**config.mk**
```make
export PLATFORM = ihp-sg13g2
export DESIGN_NAME = muldiv_ctrl
export DESIGN_NICKNAME = d
export VERILOG_FILES = /design/src/rtl/muldiv_ctrl.sv
export SDC_FILE = /design/constraint.sdc
export NUM_CORES = 2
export LEC_CHECK = 0
export ABC_AREA = 1
export BUFFER_PORTS_ARGS = -buffer_cell sg13g2_buf_2
export CORE_MARGIN = 24
export CORE_UTILIZATION = 35
export CTS_BUF_LIST = sg13g2_buf_8
export CTS_CLUSTER_SIZE = 7
export DETAILED_ROUTE_END_ITERATION = 16
export GPL_TIMING_DRIVEN = 0
export PLACE_DENSITY_LB_ADDON = 0.05
export SYNTH_ARGS = -nofsm -noshare
export SYNTH_HDL_FRONTEND = slang
export SYNTH_SLANG_ARGS = --single-unit
```
**constraint.sdc**
```tcl
create_clock -name clk -period 9.9 [get_ports clk]
set_input_delay 1.98 -clock clk [delete_from_list [all_inputs] [get_ports clk]]
set_output_delay 1.98 -clock clk [all_outputs]
set_load 0.02 [all_outputs]
```
**src/rtl/muldiv_ctrl.sv**
```systemverilog
// HI/LO multiply/divide sequencer for the EX stage.
// Stalls IF..EX while a MULT/DIV runs, then writes HI/LO.
module muldiv_ctrl #(
  parameter int MUL_LAT = 2
) (
  input  logic        clk,
  input  logic        resetn,
  input  logic        op_valid,
  input  logic [2:0]  op,
  input  logic [31:0] src_a,
  input  logic [31:0] src_b,
  input  logic        exc_oc,
  output logic        stall_o,
  output logic        busy,
  output logic [1:0]  hilo_wen,
  output logic [31:0] hilo_hiwdata,
  output logic [31:0] hilo_lowdata
);

  typedef enum logic [1:0] {
    S_IDLE, S_MUL, S_DIV, S_DONE
  } state_t;

  state_t      r_state;
  state_t      w_next;
  logic [5:0]  r_cnt;
  logic [2:0]  r_op;
  logic [31:0] r_a;
  logic [31:0] r_b;
  logic [31:0] r_rem;
  logic [31:0] r_quo;
  logic [31:0] r_dvs;
  logic [31:0] r_res_hi;
  logic [31:0] r_res_lo;
  logic [31:0] r_hi_q;
  logic [31:0] r_lo_q;

  logic        w_idle;
  logic        w_acc;
  logic        w_mthi;
  logic        w_mtlo;
  logic        w_mul_end;
  logic        w_div_end;
  logic        w_in_sgn;
  logic        w_sgn;
  logic [31:0] w_abs_a;
  logic [31:0] w_abs_b;
  logic [63:0] w_ea;
  logic [63:0] w_eb;
  logic [63:0] w_prod;
  logic [32:0] w_sh;
  logic [32:0] w_diff;
  logic        w_fits;
  logic [31:0] w_rem_n;
  logic [31:0] w_quo_n;
  logic [31:0] w_q_fix;
  logic [31:0] w_r_fix;

  assign w_idle = (r_state == S_IDLE);
  assign w_acc  = w_idle & op_valid & ~exc_oc & ~op[2];
  assign w_mthi = w_idle & op_valid & ~exc_oc
                & (op == 3'd4);
  assign w_mtlo = w_idle & op_valid & ~exc_oc
                & (op == 3'd5);

  assign w_mul_end = (r_state == S_MUL)
                   & (r_cnt == 6'(MUL_LAT - 1));
  assign w_div_end = (r_state == S_DIV)
                   & (r_cnt == 6'd31);

  // Ops 0 and 2 are the signed variants
  assign w_in_sgn = ~op[0];
  assign w_sgn    = ~r_op[0];

  assign w_abs_a = (w_in_sgn & src_a[31]) ? -src_a : src_a;
  assign w_abs_b = (w_in_sgn & src_b[31]) ? -src_b : src_b;

  // Sign/zero extension makes one 64-bit multiply serve both
  assign w_ea   = {{32{w_sgn & r_a[31]}}, r_a};
  assign w_eb   = {{32{w_sgn & r_b[31]}}, r_b};
  assign w_prod = w_ea * w_eb;

  // One restoring step: remainder stays below the divisor
  assign w_sh    = {r_rem, r_quo[31]};
  assign w_diff  = w_sh - {1'b0, r_dvs};
  assign w_fits  = ~w_diff[32];
  assign w_rem_n = w_fits ? w_diff[31:0] : w_sh[31:0];
  assign w_quo_n = {r_quo[30:0], w_fits};

  assign w_q_fix = (w_sgn & (r_a[31] ^ r_b[31]))
                 ? -w_quo_n : w_quo_n;
  assign w_r_fix = (w_sgn & r_a[31])
                 ? -w_rem_n : w_rem_n;

  assign busy = (r_state != S_IDLE);

  // State register
  always_ff @(posedge clk) begin
    if (!resetn) r_state <= S_IDLE;
    else         r_state <= w_next;
  end

  // Next-state logic; a flush always returns to idle
  always_comb begin
    w_next = r_state;
    unique case (r_state)
      S_IDLE: begin
        if (w_acc) w_next = op[1] ? S_DIV : S_MUL;
      end
      S_MUL: begin
        if (exc_oc)         w_next = S_IDLE;
        else if (w_mul_end) w_next = S_DONE;
      end
      S_DIV: begin
        if (exc_oc)         w_next = S_IDLE;
        else if (w_div_end) w_next = S_DONE;
      end
      S_DONE: w_next = S_IDLE;
      default: w_next = S_IDLE;
    endcase
  end

  // Stall, write enables and write data
  always_comb begin
    stall_o      = 1'b0;
    hilo_wen     = 2'b00;
    hilo_hiwdata = r_hi_q;
    hilo_lowdata = r_lo_q;
    if (resetn) begin
      unique case (r_state)
        S_IDLE: begin
          stall_o = w_acc;
          if (w_mthi) begin
            hilo_wen     = 2'b10;
            hilo_hiwdata = src_a;
          end
          if (w_mtlo) begin
            hilo_wen     = 2'b01;
            hilo_lowdata = src_a;
          end
        end
        S_MUL, S_DIV: stall_o = ~exc_oc;
        S_DONE: begin
          if (!exc_oc) begin
            hilo_wen     = 2'b11;
            hilo_hiwdata = r_res_hi;
            hilo_lowdata = r_res_lo;
          end
        end
        default: stall_o = 1'b0;
      endcase
    end
  end

  // Operand latch, step counter, divider and result registers
  always_ff @(posedge clk) begin
    if (!resetn) begin
      r_cnt    <= '0;
      r_op     <= '0;
      r_a      <= '0;
      r_b      <= '0;
      r_rem    <= '0;
      r_quo    <= '0;
      r_dvs    <= '0;
      r_res_hi <= '0;
      r_res_lo <= '0;
      r_hi_q   <= '0;
      r_lo_q   <= '0;
    end else begin
      r_hi_q <= hilo_hiwdata;
      r_lo_q <= hilo_lowdata;
      if (w_acc) begin
        r_op  <= op;
        r_a   <= src_a;
        r_b   <= src_b;
        r_cnt <= '0;
        r_rem <= '0;
        r_quo <= w_abs_a;
        r_dvs <= w_abs_b;
      end else if (r_state == S_MUL) begin
        r_cnt <= r_cnt + 6'd1;
        if (w_mul_end) begin
          r_res_hi <= w_prod[63:32];
          r_res_lo <= w_prod[31:0];
        end
      end else if (r_state == S_DIV) begin
        r_cnt <= r_cnt + 6'd1;
        r_rem <= w_rem_n;
        r_quo <= w_quo_n;
        if (w_div_end) begin
          if (r_b == 32'd0) begin
            r_res_hi <= r_a;
            r_res_lo <= 32'hFFFF_FFFF;
          end else begin
            r_res_hi <= w_r_fix;
            r_res_lo <= w_q_fix;
          end
        end
      end
    end
  end

endmodule

```
Word-level counts from Yosys, hierarchy flattened:

Cells that the tools add are included.

* eq/ne operators: 12
* reductions and logical operators: 12
* bitwise gates (word level): 21
* muxes and demuxes: 42
* add/sub/neg operators: 6
* $mul: 1

Operators by type and width (count)
* $mux 32: 24
* $neg 32->32: 4
* $pmux 32 s2: 2
* $mul 33x33->64: 1
* $sub 33x32->33: 1
* $logic_not 32->1: 1
* $mux 2: 10
* $and 1x1->1: 12
* $mux 6: 2
* $not 1->1: 8
* $pmux 2 s4: 1
* $reduce_bool 2->1: 4
* $add 6x1->6 const B: 1
* $eq 3x3->1 const B: 2
* $eq 6x1->1 const B: 1
* $eq 6x5->1 const B: 1
* $ne 3x3->1 const B: 2
* $eq 2x2->1 const B: 2
* $ne 2x2->1 const B: 2
* $pmux 2 s2: 1
* $reduce_and 2->1: 2
* $reduce_and 4->1: 1
* $reduce_or 2->1: 2
* $reduce_and 3->1: 1
* other kinds (6): 6

* bits of input ports: 71
* logic and storage cells: 106
* register bits after elaboration: 297
* output and inout port bits: 68

Logic depth before layout (Yosys ltp):

* depth after elaboration: 8
* gate-level depth with buffers: 79
* depth with buffers taken out: 76

Least setup slack after synthesis:

OpenSTA, ideal clock, no wires.

* path type: input to output
* start: input exc_oc
* end: output hilo_hiwdata[19]
* cell stages on the path: 12
* path slack: 4772 ps
* buffers on the path: 4
* arrival time: 3148 ps
* required time: 7920 ps
* cell sequence: inv_1 > buf_1 > and3_1 > nand3_1 > nor2_1 > buf_1 > inv_1 > buf_1 > buf_1 > o21ai_1 > a22oi_1 > o21ai_1

* cells in the longest elaborated chain, start to end: 6
* elaborated cells between the ends (all ways): 7
* classes of those cells: 4 x mux; 3 x bitwise

Ends and longest elaborated chain
* from (decl): RTL line 12 `input logic exc_oc,`
* $not 1->1: RTL line 61 `assign w_mthi = w_idle & op_valid & ~exc_oc`
* $and 1x1->1: RTL line 61
* $and 1x1->1: RTL line 62 `& (op == 3'd4);`
* $mux 32: RTL line 133 `if (w_mthi) begin`
* $pmux 32 s2 (*): RTL line 130 `unique case (r_state)`
* $mux 32 (*): RTL line 129 `if (resetn) begin`
* to (decl): RTL line 16 `output logic [31:0] hilo_hiwdata,`

Mark *: on every way between the ends. The rest lies on a longest branch, timed or not.

Worst setup path in the final report:

* start: register r_b[0]
* end: register r_res_hi[25]

* cells in the longest elaborated chain, start to end: 5
* elaborated cells between the ends (all ways): 7
* classes of those cells: 1 x mul; 5 x mux; 1 x reduce/logical

Ends and longest elaborated chain
* from (decl): RTL line 29 `logic [31:0] r_b;`
* from (signal assigned): RTL line 175 `r_b <= src_b;`
* branches (longest 4 deep; another with $mul 33x33->64)
* $mux 32 (*): RTL line 180 `end else if (r_state == S_MUL) begin`
* to (signal assigned): RTL line 183 `r_res_hi <= w_prod[63:32];`
* to (signal assigned): RTL line 192 `r_res_hi <= r_a;`
* to (signal assigned): RTL line 195 `r_res_hi <= w_r_fix;`
* to (decl): RTL line 33 `logic [31:0] r_res_hi;`

Mark *: on every way between the ends. The select of a mux whose other input is x is not followed.
A chain may end at the register's enable or synchronous reset.

==> results.cfg <==
[clock_tree]
cts-buffers-inserted = 52
cts.repair.resized = 0
htreeDepth = 3
path_clk_slew_ps = 30
tritoncts = done
cts.sink_count = 296
cts_post_setup_buffers_inserted = 0
number_of_hold_buffers_added_after_cts = 0
clockBufferDepth = 3
clk-insertion-delay-late_ps = 350
cts_root_buffer = buf_8

[timing]
drv_fanout = 0
worst_slew_margin_rel_pct = 73.93
tns_ps = 0
finalWorstPathRequiredPeriod_ps = 7436
period_share_pct = 75.11
number_of_hold_violations_in_the_final_report = 0
setup_viol = 0
finClkSkew_ps = 34.23
achievable-frequency_ghz = 0.1345
worst-slew-pin-transition_ps = 653.6
finalMaxSlewViolations = 0
setup_repair_after_global_routing_missed_its_margin = false

[outcome]
outcome = complete, no violations

[synth]
avgSynthCellArea_um2 = 10.70
post_synthesis_sequential_area_ratio_pct = 12.40
muxShareOfSynthArea_pct = 0.01552
dominant_combinational_cell_family_by_area_after_synthesis = simple AND/OR/NAND/NOR gates
synth-simple-area-share_pct = 30.28
netlist_area_um2 = 116900
synthXorXnorAreaFrac_pct = 27.12
cell_count_after_synthesis = 10920
synth_warnings = 1
synth-compound-area-share_pct = 18.43
ys_ff_latch = 296
yosys.cell_types.count = 38

[global_routing]
largest_net_degree_at_the_start_of_global_routing = 9
gr-total-overflow = 0
grt_usage_pct = 12.43
grt_pass1_wl_um = 543200
number_of_global_route_vias_before_repair = 68460
grt_antenna_before_repair = 15

[floorplan]
core.rowCount = 152
coreArea_um2 = 332100
die_width_um = 625.9
io_pins = 139
fp.dieArea_um2 = 391800
initial_utilization_pct = 35.21
die_h_um = 625.9
well_tap_count = 0

[detailed_routing]
detailroute.wirelength.metal3_um = 174400
drt-metal2-wl_um = 193900
vias = 70470
drtIter0Drc = 4245
detail-route-antenna-nets = 0
viasPerCell = 5.968
postRouteWirelength_um = 389000
detail_route.wl_per_cell_um = 32.94
detailroute.wirelength.metal4_um = 19020
dr.pass1.iters = 5
drc = 0

[setup_path]
setup.worst_path.end_class = flop
critical_path.most_common_cell = nand2_2
startpoint_type = flop
worst-r2r-cell-count = 59
cp_data_required_time_ps = 10100
cp_slowest_cell = buf_1
max_stage_delay_ps = 300
critPathMaxFanout = 8
criticalPathCategory = reg2reg
worstPathArrival_ps = 7640

[placement]
numPortBuffers = 127
gp_congestion = 0.4991
dp_wirelength_um = 345800

[final_layout]
nNetsFinal = 11870
post-route-util_pct = 37.49
layout-drive-gt1-share_pct = 7.055
layout.filler_cells = 22850
flow.area_growth_from_synthesis_pct = 6.494

[power_and_ir_drop]
power.density_cell_area_nw_per_um2 = 55.65
p_sw_share_pct = 47.33
static_power_due_to_leakage_nw = 13280
intPower_mw = 3.635
vdd_drop_max_uv = 3029
power.switching_mw = 3.279
comb_power_share_pct = 60.6
seq_power_share_pct = 27.7
share_of_power_burned_in_the_clock_network_pct = 11.7

[hold_path]
hold_class = reg2reg
min_path_cells = 2

[flow_run]
maxCapViolations = 0
==> cell usage after synthesis, drive strengths merged <==
cell    instances  area [um2]
a21o          276        3505
nand4          20       217.7
xor2         1213       17610
inv          1185        6494
or2            14       132.5
nor4            9       119.8
a22oi         159        1725
and3            1       12.70
nand2        2279       17420
and2          354        3211
nand2b        306        2830
a21oi        1064        9745
tiehi           1       7.258
xnor2         971       14090
buf           646        7230
a221oi         12       174.2
nor2b         169        1537
nor3           51       499.0
nor2          846        6216
nand3         322        2921
mux2            1       18.14
nand3b         22       279.4
o21ai         705        6396
dfrbpq        296       14500
==> cell usage in the layout, fill, tap and decap left out, types with 243 or more instances in the layout <==
cell      instances
a21o_1          276
xnor2_1         971
a21oi_1        1047
nand3_1         322
o21ai_1         705
tiehi           296
nor2_1          825
buf_1           724
nand2b_1        296
inv_1          1166
buf_2           314
nand2_1        2036
and2_1          354
dfrbpq_1        296
nand2_2         243
xor2_1         1213
==> worst max-delay path, delay by kind of cell (launching register included) <==
kind / cells / cell delay (ps)
compound gates: 11 / 1640
xor+xnor: 1 / 190
simple gates: 30 / 2290
flops: 1 / 200
buf+inv: 17 / 2980
==> through the flow <==
| stage | hold slack (ps) | std cells | instance area [um2] | setup WS, ps | power, mW |
|---|---|---|---|---|---|
| floorplan | 280.2 | 11220 | 119000 | 4772 | 4.571 |
| global placement | 294.9 | 11340 | 120200 | 3255 | 5.852 |
| detailed placement | 303.5 | 11750 | 123100 | 2448 | 6.062 |
| CTS | 313.6 | 11810 | 124500 | 2424 | 6.866 |
| global route | 326.7 | 11810 | 124500 | 1756 | 7.337 |
| finish | 309.2 | 11810 | 124500 | 2464 | 6.928 |
==> power groups by stage <==
stage | clock network (mW) | registers, mW | logic (mW)
after floorplan | 0 | 1.91 | 2.66
after global placement | 0 | 1.93 | 3.92
after detailed placement | 0 | 1.94 | 4.12
after CTS | 0.805 | 1.92 | 4.14
after global routing | 0.853 | 1.93 | 4.56
final | 0.812 | 1.92 | 4.20
==> final timing paths <==
path                  end  slack [ps]         start
min reg2reg  r_res_lo[31]         310  r_res_lo[31]
min          r_res_lo[31]         310  r_res_lo[31]
max reg2reg  r_res_hi[25]        2460        r_b[0]
max          r_res_hi[25]        2460        r_b[0]
==> routing by layer <==
| metal | share of wire [%] | global-route usage (%) |
|---|---|---|
| Metal4 | 4.9 | 0.5902 |
| Metal3 | 45 | 20.62 |
| Metal5 | 0.42 | 0.1357 |
| Metal2 | 50 | 29.15 |
==> final cells by class <==
| cell class | instances | area, um2 | area share [%] |
|---|---|---|---|
| multi-input cells | 8794 | 88670 | 71.22 |
| flip-flops and latches | 296 | 14500 | 11.65 |
| plain buffers | 646 | 7230 | 5.808 |
| inverters | 1185 | 6494 | 5.216 |
| repair buffers | 531 | 4084 | 3.281 |
| tie cells | 296 | 2148 | 1.726 |
| clock buffers | 57 | 1344 | 1.080 |
| clock inverters | 2 | 16.33 | 0.01312 |
| diodes | 1 | 5.443 | 0.004372 |
==> flip-flops by register name (all words and copies together) (netlist names) <==
| signal | count |
|---|---|
| r_state | 2 |
| r_hi_q | 32 |
| r_rem | 32 |
| r_op | 1 |
| r_a | 32 |
| r_lo_q | 32 |
| r_res_lo | 32 |
| r_quo | 32 |
| r_cnt | 6 |
| r_res_hi | 32 |
| r_b | 32 |
| r_dvs | 31 |
==> logic make-up (layout without fill, tap and decap cells) <==
group	after synthesis	in the layout
AOI/OAI and AO/OA	2216	2216
xor gates and xnor gates	2184	2184
buffers and inverters	1831	2421
DFF	296	296
muxes	1	1
other	1	297
and+or+nand+nor	4393	4393
(Power assumes the default switching activity.)
